==> config.mk <==
export PLATFORM = ihp-sg13g2
export DESIGN_NAME = branch_resolve_unit_flat
export DESIGN_NICKNAME = d
export VERILOG_FILES = /design/src/rtl/branch_resolve_unit_if.sv /design/src/rtl/branch_resolve_unit.sv /design/src/flat_wrapper.sv
export SDC_FILE = /design/constraint.sdc
export NUM_CORES = 1
export LEC_CHECK = 0
export ABC_AREA = 0
export CORE_ASPECT_RATIO = 1.5
export CORE_UTILIZATION = 60
export CTS_BUF_LIST = sg13g2_buf_8
export DETAILED_ROUTE_END_ITERATION = 8
export DONT_BUFFER_PORTS = 1
export PLACE_DENSITY = 0.78
export SLEW_MARGIN = 15
export SYNTH_ARGS = -nofsm -noshare
export SYNTH_HDL_FRONTEND = slang
export SYNTH_SLANG_ARGS = --single-unit
==> constraint.sdc <==
create_clock -name clk -period 5 [get_ports clk]
set_clock_uncertainty 0.15 [all_clocks]
set_input_delay 0.5 -clock clk [delete_from_list [all_inputs] [get_ports clk]]
set_output_delay 0.5 -clock clk [all_outputs]
set_load 0.01 [all_outputs]
==> src/rtl/branch_resolve_unit_if.sv <==
// Branch-resolve bus between the ID stage and the branch_resolve_unit.
//
// Signals (direction seen from the slave, i.e. the branch_resolve_unit):
//   stall_in       in   global hazard freeze from the hazard unit
//   is_branch      in   instruction in ID is a conditional branch
//   cmp_out        in   branch comparator result, 1 = condition true
//   operands_ready in   forwarded compare operands valid this cycle
//   id_pc          in   PC of the instruction in ID
//   branch_offset  in   sign-extended word offset
//   pc             out  current fetch address (registered)
//   if_flush       out  squash IF/ID at this edge (combinational)
//   stall_req      out  freeze IF/ID, bubble into EX (combinational)
//   branch_count   out  resolved branches (saturating)
//   taken_count    out  taken branches (saturating)
//   state_dbg      out  FSM state, 0 = RUN, 1 = WAIT_OPS
//
// Handshake: a branch in ID resolves on a rising edge when is_branch,
// operands_ready are 1 and stall_in is 0; while is_branch is 1 and the
// operands are not ready the unit holds stall_req high and the ID stage
// must keep the branch (and id_pc/branch_offset) stable until it resolves.
interface branch_resolve_unit_if #(
    parameter int PC_W  = 16,
    parameter int CNT_W = 16
);
    logic             stall_in;
    logic             is_branch;
    logic             cmp_out;
    logic             operands_ready;
    logic [PC_W-1:0]  id_pc;
    logic [PC_W-1:0]  branch_offset;
    logic [PC_W-1:0]  pc;
    logic             if_flush;
    logic             stall_req;
    logic [CNT_W-1:0] branch_count;
    logic [CNT_W-1:0] taken_count;
    logic             state_dbg;

    modport master (
        output stall_in, is_branch, cmp_out, operands_ready, id_pc, branch_offset,
        input  pc, if_flush, stall_req, branch_count, taken_count, state_dbg
    );

    modport slave (
        input  stall_in, is_branch, cmp_out, operands_ready, id_pc, branch_offset,
        output pc, if_flush, stall_req, branch_count, taken_count, state_dbg
    );
endinterface

==> src/rtl/branch_resolve_unit.sv <==
// Program-counter and branch-resolution stage.
//
// Owns the fetch PC, resolves conditional branches from the ID-stage
// comparator result, flushes the wrong-path fetch on a taken branch, and
// requests a pipeline stall while the branch operands are still in flight.
// Keeps saturating resolved/taken branch counters for performance debug.
//
// Ports:
//   clk    rising-edge clock
//   rst_n  synchronous active-low reset
//   bus    branch_resolve_unit_if.slave (see interface header for signals)
module branch_resolve_unit #(
    parameter int              PC_W     = 16,
    parameter logic [PC_W-1:0] RESET_PC = '0,
    parameter int              CNT_W    = 16
) (
    input  logic                  clk,
    input  logic                  rst_n,
    branch_resolve_unit_if.slave  bus
);

    typedef enum logic {
        RUN      = 1'b0,
        WAIT_OPS = 1'b1
    } state_t;

    state_t           state_q, state_d;
    logic [PC_W-1:0]  pc_q, pc_d;
    logic [CNT_W-1:0] branch_count_q, branch_count_d;
    logic [CNT_W-1:0] taken_count_q, taken_count_d;

    logic             resolve;
    logic             stall_raw;
    logic [PC_W-1:0]  target;
    logic [PC_W-1:0]  pc_inc;

    always_comb begin
        resolve = bus.is_branch & bus.operands_ready & ~bus.stall_in;
        // Offsets are relative to the instruction after the branch; the
        // sum wraps silently modulo 2^PC_W.
        target  = bus.id_pc + PC_W'(1) + bus.branch_offset;
        pc_inc  = pc_q + PC_W'(1);

        // In WAIT_OPS the request stays up until the branch actually
        // resolves; in RUN it only reflects missing operands.
        if (state_q == WAIT_OPS) begin
            stall_raw = bus.is_branch & ~resolve;
        end else begin
            stall_raw = bus.is_branch & ~bus.operands_ready;
        end

        state_d        = state_q;
        pc_d           = pc_q;
        branch_count_d = branch_count_q;
        taken_count_d  = taken_count_q;

        // A global freeze holds PC, FSM and counters in either state.
        if (!bus.stall_in) begin
            if (bus.is_branch && bus.operands_ready) begin
                state_d = RUN;
                pc_d    = bus.cmp_out ? target : pc_inc;
                if (branch_count_q != '1) begin
                    branch_count_d = branch_count_q + CNT_W'(1);
                end
                if (bus.cmp_out && (taken_count_q != '1)) begin
                    taken_count_d = taken_count_q + CNT_W'(1);
                end
            end else if (bus.is_branch) begin
                state_d = WAIT_OPS;
            end else begin
                // Also covers a branch squashed externally while waiting.
                state_d = RUN;
                pc_d    = pc_inc;
            end
        end
    end

    always_ff @(posedge clk) begin
        if (!rst_n) begin
            state_q        <= RUN;
            pc_q           <= RESET_PC;
            branch_count_q <= '0;
            taken_count_q  <= '0;
        end else begin
            state_q        <= state_d;
            pc_q           <= pc_d;
            branch_count_q <= branch_count_d;
            taken_count_q  <= taken_count_d;
        end
    end

    // Flush and stall are mutually exclusive: flush needs resolve, while
    // stall needs either missing operands (RUN) or no resolve (WAIT_OPS).
    assign bus.if_flush     = rst_n & resolve & bus.cmp_out;
    assign bus.stall_req    = rst_n & stall_raw;
    assign bus.pc           = pc_q;
    assign bus.branch_count = branch_count_q;
    assign bus.taken_count  = taken_count_q;
    assign bus.state_dbg    = (state_q == WAIT_OPS);

endmodule

==> src/flat_wrapper.sv <==
// flat-port wrapper written by rule: the top's interface ports become plain ports
module branch_resolve_unit_flat 
#(
    parameter int              PC_W     = 16,
    parameter logic [PC_W-1:0] RESET_PC = '0,
    parameter int              CNT_W    = 16
)
  (clk, rst_n, bus_stall_in, bus_is_branch, bus_cmp_out, bus_operands_ready, bus_id_pc, bus_branch_offset, bus_pc, bus_if_flush, bus_stall_req, bus_branch_count, bus_taken_count, bus_state_dbg);
  branch_resolve_unit_if #(.PC_W(PC_W), .CNT_W(CNT_W)) bus_i ();
  input  logic clk;
  input  logic rst_n;
  input wire logic [$bits(bus_i.stall_in)-1:0] bus_stall_in;
  input wire logic [$bits(bus_i.is_branch)-1:0] bus_is_branch;
  input wire logic [$bits(bus_i.cmp_out)-1:0] bus_cmp_out;
  input wire logic [$bits(bus_i.operands_ready)-1:0] bus_operands_ready;
  input wire logic [$bits(bus_i.id_pc)-1:0] bus_id_pc;
  input wire logic [$bits(bus_i.branch_offset)-1:0] bus_branch_offset;
  output wire logic [$bits(bus_i.pc)-1:0] bus_pc;
  output wire logic [$bits(bus_i.if_flush)-1:0] bus_if_flush;
  output wire logic [$bits(bus_i.stall_req)-1:0] bus_stall_req;
  output wire logic [$bits(bus_i.branch_count)-1:0] bus_branch_count;
  output wire logic [$bits(bus_i.taken_count)-1:0] bus_taken_count;
  output wire logic [$bits(bus_i.state_dbg)-1:0] bus_state_dbg;
  assign bus_i.stall_in = bus_stall_in;
  assign bus_i.is_branch = bus_is_branch;
  assign bus_i.cmp_out = bus_cmp_out;
  assign bus_i.operands_ready = bus_operands_ready;
  assign bus_i.id_pc = bus_id_pc;
  assign bus_i.branch_offset = bus_branch_offset;
  assign bus_pc = bus_i.pc;
  assign bus_if_flush = bus_i.if_flush;
  assign bus_stall_req = bus_i.stall_req;
  assign bus_branch_count = bus_i.branch_count;
  assign bus_taken_count = bus_i.taken_count;
  assign bus_state_dbg = bus_i.state_dbg;
  branch_resolve_unit #(.PC_W(PC_W), .RESET_PC(RESET_PC), .CNT_W(CNT_W)) u_core (.clk(clk), .rst_n(rst_n), .bus(bus_i));
endmodule
==> results of run 1 <==
## layout make-up
cell class	instances	area, µm²	share of cell area, %
Multi-Input combinational cell	341	3460	51.9
Sequential cell	49	2400	36.0
Tie cell	49	356	5.33
Clock buffer	9	212	3.18
Inverter	20	109	1.63
Timing Repair Buffer	13	94.3	1.41
Clock inverter	7	38.1	0.571
## worst max-delay path: cells and delay by family (launching register included)
family	cells	cell delay [ns]
flip-flops	1	0.28
AND/OR/NAND/NOR	6	1.25
multiplexers	1	0.17
AO/OA/AOI/OAI	1	0.07
## registers in the layout, summed over array words and instances (netlist names)
name / cells
u_core.bus.pc: 16
u_core.bus.state_dbg: 1
u_core.bus.taken_count: 16
u_core.bus.branch_count: 16
## power by group through the flow
stage	logic [W]	registers (W)	clock network (W)
after floorplan	0.0000622	0.000546	0
after global placement	0.0000685	0.000548	0
after detailed placement	0.0000699	0.000548	0
after CTS	0.0000704	0.000543	0.000240
after global routing	0.0000797	0.000543	0.000257
final	0.0000711	0.000543	0.000234
## cell usage after synthesis (all sizes together)
cell type	count	area share [%]
nor2	58	6.8
and4	1	0.23
nand2	35	4.1
nand3b	3	0.62
dfrbpq	49	39
and3	15	3.1
nor3	13	1.9
a221oi	8	1.9
o21ai	33	4.8
or2	4	0.59
or3	5	1.0
nand2b	5	0.73
nor4	4	0.88
nand3	25	3.7
xor2	19	4.5
or4	1	0.23
a21oi	34	5.0
nor2b	2	0.29
and2	14	2.1
a22oi	9	1.6
xnor2	33	7.7
inv	20	1.8
a21o	13	2.7
nand4	4	0.70
buf	26	3.5
mux2	3	0.88
tiehi	1	0.12
## final timing paths
path | from | endpoint | slack, ns
max | u_core.bus.pc[0] | u_core.bus.pc[15] | 2.94
min | u_core.bus.branch_count[15] | u_core.bus.branch_count[15] | 0.18
max reg2reg | u_core.bus.pc[0] | u_core.bus.pc[15] | 2.94
min reg2reg | u_core.bus.branch_count[15] | u_core.bus.branch_count[15] | 0.18
## logic make-up (layout without fill, tap and decap cells)
logic type	Yosys count	in the layout	share of synthesized area, %
AND/OR/NAND/NOR	189	189	26.9
buffers and inverters	46	49	5.22
flip-flops	49	49	38.8
multiplexers	3	3	0.879
XOR/XNOR	52	52	12.2
other	1	49	0.117
AO/OA/AOI/OAI	97	97	15.9
## metrics by stage
step                      total power [W]  hold WS [ns]  util (%)
final                            0.000848         0.183      66.8
after global routing             0.000880         0.206      66.8
after CTS                        0.000854         0.194      66.8
after detailed placement         0.000618         0.185      64.3
after global placement           0.000617         0.169      64.3
after floorplan                  0.000608         0.146         -
## layer usage
metal,vias to the layer above,global-route usage [%]
Metal3,71,11.2
Metal4,0,0
Metal2,1285,22.6
Metal1,1581,-
Metal5,-,0
## cells in the final DEF, fill, tap and decap left out, drive strengths merged
cell type	netlist	routed
nor4	4	4
xor2	19	19
and4	1	1
and2	14	14
nor3	13	13
mux2	3	3
a22oi	9	9
a221oi	8	8
a21o	13	13
or2	4	4
nand4	4	4
and3	15	15
tiehi	1	49
nand3	25	25
nor2	58	58
nand2b	5	5
o21ai	33	33
or4	1	1
dfrbpq	49	49
nand3b	3	3
inv	20	27
buf	26	22
a21oi	34	34
nor2b	2	2
nand2	35	35
or3	5	5
xnor2	33	33
==> impl_metrics.json, run 1 <==
{
  "status": "finished clean",
  "grt_remaining_overflow": 0,
  "hold_path_depth": 2,
  "place.port_buffers": 0,
  "via_per_inst": 6.02,
  "post-place-cells": 472,
  "fillers": 529,
  "postPlaceCellArea_um2": 6420,
  "grtUsageTotal_pct": 8.11,
  "hpwl_mm": 9.14,
  "drv_fanout": 0,
  "final_cells": 488,
  "cp_data_required_time_ns": 4.89,
  "clockPowerShare_pct": 27.6,
  "pin_count": 89,
  "cp-end-kind": "flip-flop",
  "metal3_wirelength_mm": 4.48,
  "seqPwrFrac_pct": 64.0,
  "place.gp.congestion": 0.543,
  "placeableCoreArea_um2": 9990,
  "tritoncts": "built",
  "wire_per_inst_um": 22.9,
  "ant_nets": 0,
  "critical_path.max_fanout": 7,
  "timing.fmax_mhz": 486,
  "tap-cell-count": 0,
  "critical-path-slowest-cell": "sg13g2_dfrbpq_1",
  "relative_slew_margins_pct": 87.9,
  "r2r_cells": 8,
  "pre_cts_ws_ns": 2.90,
  "fp.dieArea_um2": 18800,
  "yosys.cell_types.count": 31,
  "worst_skew_pair.late_latency_ns": 0.17,
  "n_antenna_cell": 0,
  "setup_total_negative_slack_ns": 0,
  "switching_share_pct": 17.1,
  "power.net_switching_w": 0.000145,
  "power.leakage_nw": 227,
  "post_cts.resized_instances": 0,
  "cpPeakStageDelay_ns": 0.28,
  "row_count": 32,
  "slew_viols_final": 0,
  "route.metal4.wl_um": 319,
  "die_height_um": 159,
  "postSynthRegisterBits": 49,
  "antenna_violations_before_repair": 0,
  "route.final.wire_length_mm": 11.2,
  "grt_start_max_net_pins": 15,
  "vdd.ir_drop.worst_mv": 1.14,
  "top_signal_layer_used": "Metal4",
  "worst_setup_path_start_kind": "flip-flop",
  "cts-buffers-inserted": 9,
  "min-delay-path-class": "flip-flop to flip-flop",
  "cpMostUsedCell": "sg13g2_nand3_1",
  "maxCapViolCount": 0,
  "clock_edge_transition_at_the_registers_on_the_reported_setup_and_hold_paths_ns": 0.03,
  "setup_ws_ns": 2.94,
  "drt-initial-drc-count": 171,
  "grt_setup_unrepaired": "no",
  "synthesis.yosys.warnings": 1,
  "grt_first_pass_wirelength_mm": 17.3,
  "final-hold-violation-count": 0,
  "number_of_sinks_driven_by_the_clock_tree": 49,
  "syn-mean-instance-area_um2": 14.2,
  "layout-area-overhead-vs-synth_pct": 7.74,
  "grt_pass1_vias": 2705,
  "synthCells": 437,
  "die_w_um": 118,
  "worst-setup-path-type": "flip-flop to flip-flop",
  "drcViolationCount": 0,
  "floorplan.initialDensity_pct": 62.0,
  "worst_ep_arrival_ns": 1.95,
  "postCtsSetupBuffers": 0,
  "final_period_minus_worst_setup_slack_ns": 2.06,
  "syn_area_um2": 6190,
  "htreeDepth": 3,
  "max_slew.worst_pin.slew_ns": 0.305,
  "root_buf_cell": "sg13g2_buf_8",
  "drive_gt1_share_pct": 2.46,
  "wl_metal2_mm": 6.35,
  "synth.yosys.seq_area_share_pct": 38.8,
  "drt_pre_antenna_iters": 4,
  "ctsLongestPathBuffers": 2,
  "min_period_over_period_pct": 41.2,
  "share_comb_of_total_power_pct": 8.4,
  "timing.critical_path.cells": "nand3_1 -> nor4_2 -> and4_1 -> and3_2 -> nand3_1 -> mux2_1 -> o21ai_1 -> nor3_1",
  "cell_internal_pwr_w": 0.000703,
  "setup_violators_final": 0,
  "cellPowerDensity_nw_per_um2": 127,
  "via_total_after_detailed_routing": 2937,
  "layout.nets": 521,
  "final_design_area_no_fill_um2": 6670,
  "cts_hold_buf": 0
}
No activity file was read; power rests on OpenSTA's default activity.
==> run 2, diff against run 1 <==
--- a/config.mk
+++ b/config.mk
@@ -5,13 +5,13 @@
 export SDC_FILE = /design/constraint.sdc
 export NUM_CORES = 1
 export LEC_CHECK = 0
-export ABC_AREA = 0
+export ABC_AREA = 1
 export CORE_ASPECT_RATIO = 1.5
-export CORE_UTILIZATION = 60
+export CORE_UTILIZATION = 58
 export CTS_BUF_LIST = sg13g2_buf_8
 export DETAILED_ROUTE_END_ITERATION = 8
 export DONT_BUFFER_PORTS = 1
-export PLACE_DENSITY = 0.78
+export PLACE_DENSITY = 0.79
 export SLEW_MARGIN = 15
 export SYNTH_ARGS = -nofsm -noshare
 export SYNTH_HDL_FRONTEND = slang
==> constraint.sdc (replaced) <==
create_clock -name clk -period 1.8 [get_ports clk]
set_clock_uncertainty 0.15 [all_clocks]
set_input_delay 0.18 -clock clk [delete_from_list [all_inputs] [get_ports clk]]
set_output_delay 0.18 -clock clk [all_outputs]
set_load 0.01 [all_outputs]
==> run 2 against run 1 <==
The flow now finishes with violations (negative setup slack). Non-clock buffer count increased by 89. Fmax up 7.5%. Hold slack worse by 0.16 ns. Final area is 6.7% higher. Area after synthesis is 9.1% lower. Global-route usage rose by 0.72 points. Clock-buffer cell count stayed put. Power increased to 2.8 times the previous value. Sequential share of layout area fell by 2.1 points. Combinational power grew to 3.0 times the previous value. Routed wire length is 10% higher. First-iteration DRC count increased by 3.5%. Critical path type unchanged. Largest power group unchanged.
==> impl_metrics.json, run 2 <==
{
  "vdd.ir_drop.worst_mv": 2.01,
  "critical-path-slowest-cell": "sg13g2_dfrbpq_2",
  "grt_setup_unrepaired": "yes",
  "synth_flop_cell": "sg13g2_dfrbpq_1",
  "synth.yosys.seq_area_share_pct": 42.7,
  "cellPowerDensity_nw_per_um2": 338,
  "grt_remaining_overflow": 0,
  "ctsLongestPathBuffers": 2,
  "relative_slew_margins_pct": 88.9,
  "min_period_over_period_pct": 106,
  "timing.fmax_mhz": 522,
  "timing.critical_path.cells": "nand2_2 -> nor2b_2 -> nand4_1 -> buf_1 -> nor2b_2 -> nand2_2 -> nor2b_2 -> nand2_2 -> nor2_2 -> nand2_2 -> nor2b_2 -> nand2_2 -> nor2b_2 -> a21oi_2 -> inv_4 -> buf_1 -> nor2_2 -> xnor2_1 -> nor2_1",
  "netlist_top_cells_count": "sg13g2_nor2_1, sg13g2_dfrbpq_1, sg13g2_nand2_1, sg13g2_inv_1, sg13g2_nor3_1",
  "clock_edge_transition_at_the_registers_on_the_reported_setup_and_hold_paths_ns": 0.03,
  "drcViolationCount": 0,
  "tritoncts": "built",
  "place.gp.congestion": 0.545,
  "power.net_switching_w": 0.000435,
  "syn_area_um2": 5630,
  "share_comb_of_total_power_pct": 9.0,
  "cell_taking_the_most_area_after_synthesis": "sg13g2_dfrbpq_1",
  "cts-buffers-inserted": 9,
  "maxCapViolCount": 0,
  "ant_nets": 0,
  "row_count": 31,
  "final_cells": 579,
  "layout.nets": 612,
  "critical_path.max_fanout": 6,
  "drt_pre_antenna_iters": 4,
  "setup_total_negative_slack_ns": -0.914,
  "syn-mean-instance-area_um2": 13.3,
  "via_total_after_detailed_routing": 3105,
  "ff2ff_setup_slack_ns": -0.12,
  "cp-end-kind": "flip-flop",
  "post-place-cells": 513,
  "n_antenna_cell": 0,
  "synthesis.yosys.warnings": 1,
  "yosys.area.top_type_share_pct": 42.7,
  "grtUsageTotal_pct": 8.84,
  "fp.dieArea_um2": 18000,
  "pin_count": 89,
  "tap-cell-count": 0,
  "worst-setup-path-type": "flip-flop to flip-flop",
  "layout-area-overhead-vs-synth_pct": 26.5,
  "route.final.wire_length_mm": 12.3,
  "worst_ep_arrival_ns": 1.82,
  "drv_fanout": 0,
  "number_of_sinks_driven_by_the_clock_tree": 49,
  "antenna_violations_before_repair": 0,
  "worst_skew_pair.late_latency_ns": 0.17,
  "switching_share_pct": 18.1,
  "drive_gt1_share_pct": 18.0,
  "slew_viols_final": 0,
  "status": "complete, but fails checks",
  "grt_pass1_vias": 2954,
  "htreeDepth": 3,
  "final-hold-violation-count": 0,
  "pre_cts_ws_ns": -0.101,
  "floorplan.initialDensity_pct": 59.9,
  "postSynthRegisterBits": 49,
  "power.leakage_nw": 178,
  "grt_first_pass_wirelength_mm": 18.0,
  "layout_commonest_cell": "sg13g2_buf_1",
  "place.port_buffers": 0,
  "cell_internal_pwr_w": 0.00197,
  "grt_start_max_net_pins": 11,
  "most-common-layout-cells": "sg13g2_buf_1, sg13g2_nor2_1, sg13g2_inv_1",
  "clockPowerShare_pct": 27.4,
  "die_w_um": 115,
  "root_buf_cell": "sg13g2_buf_8",
  "seqPwrFrac_pct": 63.6,
  "via_per_inst": 5.36,
  "synth.area.top_cells": "sg13g2_dfrbpq_1, sg13g2_nor2_1, sg13g2_nand2_1, sg13g2_nor3_1, sg13g2_inv_1",
  "die_height_um": 156,
  "drt-initial-drc-count": 177,
  "violations": "negative setup slack",
  "cp_data_required_time_ns": 1.70,
  "setup_ws_ns": -0.116,
  "postPlaceCellArea_um2": 6270,
  "max_slew.worst_pin.slew_ns": 0.278,
  "cpPeakStageDelay_ns": 0.20,
  "setup_violators_final": 14,
  "placeableCoreArea_um2": 9390,
  "worst_setup_path_start_kind": "flip-flop",
  "yosys.cell_types.count": 32,
  "hpwl_mm": 8.72,
  "synthCells": 424,
  "final_design_area_no_fill_um2": 7120,
  "min-delay-path-class": "input port to flip-flop",
  "final_period_minus_worst_setup_slack_ns": 1.92,
  "wire_per_inst_um": 21.2,
  "synth.most_common_cell": "sg13g2_nor2_1"
}
## run 2: stage by stage
step	utilization, %	power [W]	hold WS [ns]
detailed placement	66.7	0.00174	0.136
finish	75.8	0.00241	0.0273
CTS	71.8	0.00240	0.0196
global placement	66.7	0.00173	0.134
floorplan	-	0.00169	0.158
global route	75.8	0.00249	0.0272
## run 2: metal layers
layer   GRT usage [%]  vias to the layer above  wire length, µm
Metal5              0                        -                0
Metal2           25.5                     1383             7490
Metal4              0                        0              315
Metal3           11.9                       61             4470
Metal1              -                     1661                -
## run 2: path summary, 6_finish.rpt
| check | startpoint | end | depth (start not counted) |
|---|---|---|---|
| worst max-delay path | u_core.bus.branch_count[0] | u_core.bus.branch_count[12] | 19 |
| worst min-delay path | bus_stall_in | u_core.bus.state_dbg | 2 |
| worst max register to register | u_core.bus.branch_count[0] | u_core.bus.branch_count[12] | 19 |
| worst min register to register | u_core.bus.pc[2] | u_core.bus.pc[2] | 2 |
## run 2: layout make-up
type	instances	area [µm²]
clock buffer	9	212
clock inverter	7	38.1
fill	440	2280
inverter	53	312
multi-input combinational	310	2980
sequential	49	2410
tie	49	356
timing repair buffer	102	802
## run 2: power groups by stage
| stage | Clock [W] | Sequential (W) | Combinational, W |
|---|---|---|---|
| after global placement | 0 | 0.00154 | 0.000191 |
| after floorplan | 0 | 0.00154 | 0.000151 |
| final | 0.000660 | 0.00153 | 0.000216 |
| after detailed placement | 0 | 0.00154 | 0.000195 |
| after global routing | 0.000714 | 0.00153 | 0.000245 |
| after CTS | 0.000666 | 0.00153 | 0.000202 |
## run 2: worst max-delay path: cells and delay by family (launching register included)
kind	cells	cell delay [ns]
AO/OA/AOI/OAI	1	0.09
buffers and inverters	3	0.29
flip-flops	1	0.20
XOR/XNOR	1	0.09
AND/OR/NAND/NOR	14	0.98
## run 2: logic make-up after synthesis
family | share of synthesized area, %
AND/OR/NAND/NOR | 36.1
flip-flops | 42.7
XOR/XNOR | 3.87
other | 0.129
buffers and inverters | 7.13
AO/OA/AOI/OAI | 10.1
## run 2: repair_timing
action	CTS	global route
setup endpoints to repair	14	25
endpoints found under the hold margin	10	0
resized for setup	6	50
hold buffers	2	0
setup buffers	23	28
pin swaps	4	18
==> run 3, diff against run 2 <==
--- a/config.mk
+++ b/config.mk
@@ -12,6 +12,7 @@
 export DETAILED_ROUTE_END_ITERATION = 8
 export DONT_BUFFER_PORTS = 1
 export PLACE_DENSITY = 0.79
+export SKIP_CTS_REPAIR_TIMING = 1
 export SLEW_MARGIN = 15
 export SYNTH_ARGS = -nofsm -noshare
 export SYNTH_HDL_FRONTEND = slang
==> run 3 against run 2 <==
The run ends with max-fanout violations unresolved. Hold slack better by 0.0056 ns. Register-to-register slack gained 0.12 ns. Cell count shrank 3.3%. Clock-buffer cell count is the same. Power fell by 0.63%. Sequential cell count stayed put. Largest cell class unchanged. Highest routed layer unchanged.
==> impl_metrics.json, run 3 (same netlist as run 2, synthesis figures left out) <==
{
  "n_antenna_cell": 0,
  "grtUsageTotal_pct": 8.39,
  "drt_pre_antenna_iters": 4,
  "total_power_w": 0.00239,
  "timing.critical_path.cells": "nand2_2 -> nor2_2 -> inv_2 -> nor2_2 -> inv_2 -> nor3_2 -> nand2_2 -> nor2_2 -> nand2_2 -> nor2_2 -> nand2_2 -> inv_2 -> nand2_2 -> nor2_2 -> nand2_2 -> inv_2 -> nand2_2 -> o21ai_1 -> a21oi_1 -> nor3_2 -> nand2_1 -> nand2_1",
  "cp-end-kind": "flip-flop",
  "worst_setup_path_start_kind": "flip-flop",
  "drcViolationCount": 0,
  "cellPowerDensity_nw_per_um2": 345,
  "setup_ws_ns": 0.00149,
  "relative_slew_margins_pct": 88.5,
  "tap-cell-count": 0,
  "die_w_um": 115,
  "via_total_after_detailed_routing": 2908,
  "crit_buf_inv": 4,
  "place.gp.congestion": 0.545,
  "fp.dieArea_um2": 18000,
  "fillers": 468,
  "grt_pass1_vias": 2840,
  "ant_nets": 0,
  "grt_first_pass_wirelength_mm": 17.1,
  "layout-area-overhead-vs-synth_pct": 23.0,
  "most-common-layout-cells": "sg13g2_buf_1, sg13g2_nor2_1, sg13g2_inv_1",
  "max_slew.worst_pin.slew_ns": 0.287,
  "via_per_inst": 5.19,
  "htreeDepth": 3,
  "floorplan.initialDensity_pct": 59.9,
  "vdd.ir_drop.worst_mv": 1.76,
  "r2r_cells": 22,
  "min_period_over_period_pct": 99.9,
  "fin_hold_ws_ns": 0.0329,
  "worstSetupStartpoint": "u_core.bus.pc[1]",
  "worst_skew_pair.late_latency_ns": 0.17,
  "critical_path.endpoint": "u_core.bus.pc[15]",
  "timing.fmax_mhz": 556,
  "grt_setup_unrepaired": "yes",
  "violations": "max-fanout violations",
  "drive_gt1_share_pct": 17.1,
  "status": "complete, but fails checks",
  "place.port_buffers": 0,
  "setup_violators_final": 0,
  "maxCapViolCount": 0,
  "path_delay_family": "simple AND/OR/NAND/NOR gates",
  "antenna_violations_before_repair": 0,
  "power.leakage_nw": 184,
  "layout.nets": 593,
  "final-hold-violation-count": 0,
  "drt-initial-drc-count": 125,
  "placeableCoreArea_um2": 9390,
  "drv_fanout": 1,
  "pre_cts_ws_ns": -0.101,
  "slew_viols_final": 0,
  "grt_start_max_net_pins": 13,
  "worst_ep_arrival_ns": 1.70,
  "hpwl_mm": 8.72,
  "ctsLongestPathBuffers": 2,
  "cp_data_required_time_ns": 1.70,
  "cp.depth": 22,
  "cpMostUsedCell": "sg13g2_nand2_2",
  "cpPeakStageDelay_ns": 0.19,
  "final_cells": 560,
  "row_count": 31,
  "layout.core_utilization_pct": 73.7,
  "min-delay-path-class": "input port to flip-flop",
  "rr_endpoint": "u_core.bus.pc[15]",
  "cts-buffers-inserted": 9,
  "root_buf_cell": "sg13g2_buf_8",
  "number_of_sinks_driven_by_the_clock_tree": 49,
  "final_period_minus_worst_setup_slack_ns": 1.80,
  "critical-path-slowest-cell": "sg13g2_dfrbpq_2",
  "worst-setup-path-type": "flip-flop to flip-flop",
  "worstReg2RegStart": "u_core.bus.pc[1]",
  "die_height_um": 156,
  "route.final.wire_length_mm": 10.8,
  "wire_per_inst_um": 19.4,
  "clock_edge_transition_at_the_registers_on_the_reported_setup_and_hold_paths_ns": 0.03,
  "ff2ff_setup_slack_ns": 0.001,
  "post-place-cells": 513,
  "layout_commonest_cell": "sg13g2_buf_1",
  "tritoncts": "built",
  "pin_count": 89,
  "critical_path.max_fanout": 3,
  "grt_remaining_overflow": 0
}
==> run 3: cell types whose count changed in the layout (fill, tap and decap cells not counted), sizes merged <==
cell and change:
dlygate4sd3 -1, buf -18
==> run 3: worst min-delay path by stage <==
stage	from	slack, ns	cells past startpoint	end
final	bus_stall_in	0.03	2	u_core.bus.state_dbg
after detailed placement	rst_n	0.14	2	u_core.bus.pc[11]
after floorplan	u_core.bus.branch_count[15]	0.16	2	u_core.bus.branch_count[15]
after global routing	bus_stall_in	0.03	2	u_core.bus.state_dbg
after global placement	rst_n	0.13	2	u_core.bus.pc[10]
after CTS	rst_n	-0.05	2	u_core.bus.pc[11]
==> run 3: worst register-to-register path, stage delays in order, from the launching register on <==
cell and delay (ns):
sg13g2_dfrbpq_2 0.19, sg13g2_nand2_2 0.06, sg13g2_nor2_2 0.06, sg13g2_inv_2 0.03, sg13g2_nor2_2 0.06, sg13g2_inv_2 0.05, sg13g2_nor3_2 0.09, sg13g2_nand2_2 0.07
sg13g2_nor2_2 0.06, sg13g2_nand2_2 0.06, sg13g2_nor2_2 0.08, sg13g2_nand2_2 0.06, sg13g2_inv_2 0.05, sg13g2_nand2_2 0.05, sg13g2_nor2_2 0.08, sg13g2_nand2_2 0.06
sg13g2_inv_2 0.05, sg13g2_nand2_2 0.05, sg13g2_o21ai_1 0.09, sg13g2_a21oi_1 0.05, sg13g2_nor3_2 0.08, sg13g2_nand2_1 0.07, sg13g2_nand2_1 0.03
==> run 3: layer usage <==
metal	global-route usage (%)	routed length, µm
Metal2	23.8	6570
Metal3	11.6	4130
Metal4	0	151
Metal5	0	0
==> run 3: cell type report <==
class / instances / area, µm² / share of cell area, %
Clock buffer: 9 / 212 / 3.07
Clock inverter: 7 / 38.1 / 0.550
Inverter: 53 / 308 / 4.46
Multi-Input combinational cell: 310 / 2960 / 42.8
Sequential cell: 49 / 2410 / 34.8
Tie cell: 49 / 356 / 5.14
Timing Repair Buffer: 83 / 633 / 9.15
==> run 3: per-stage QoR <==
stage          setup TNS, ns  cell area, µm²
2_1_floorplan              0            5970
3_3_place_gp               0            6270
3_5_place_dp          -0.747            6270
4_1_cts               -0.933            6520
5_1_grt                -1.93            6920
6_report                   0            6920
==> run 3: power breakdown <==
group,internal [W],switching [W]
clock,0.000380,0.000273
sequential,0.00151,0.0000208
combinational,0.0000791,0.000130
total,0.00197,0.000423
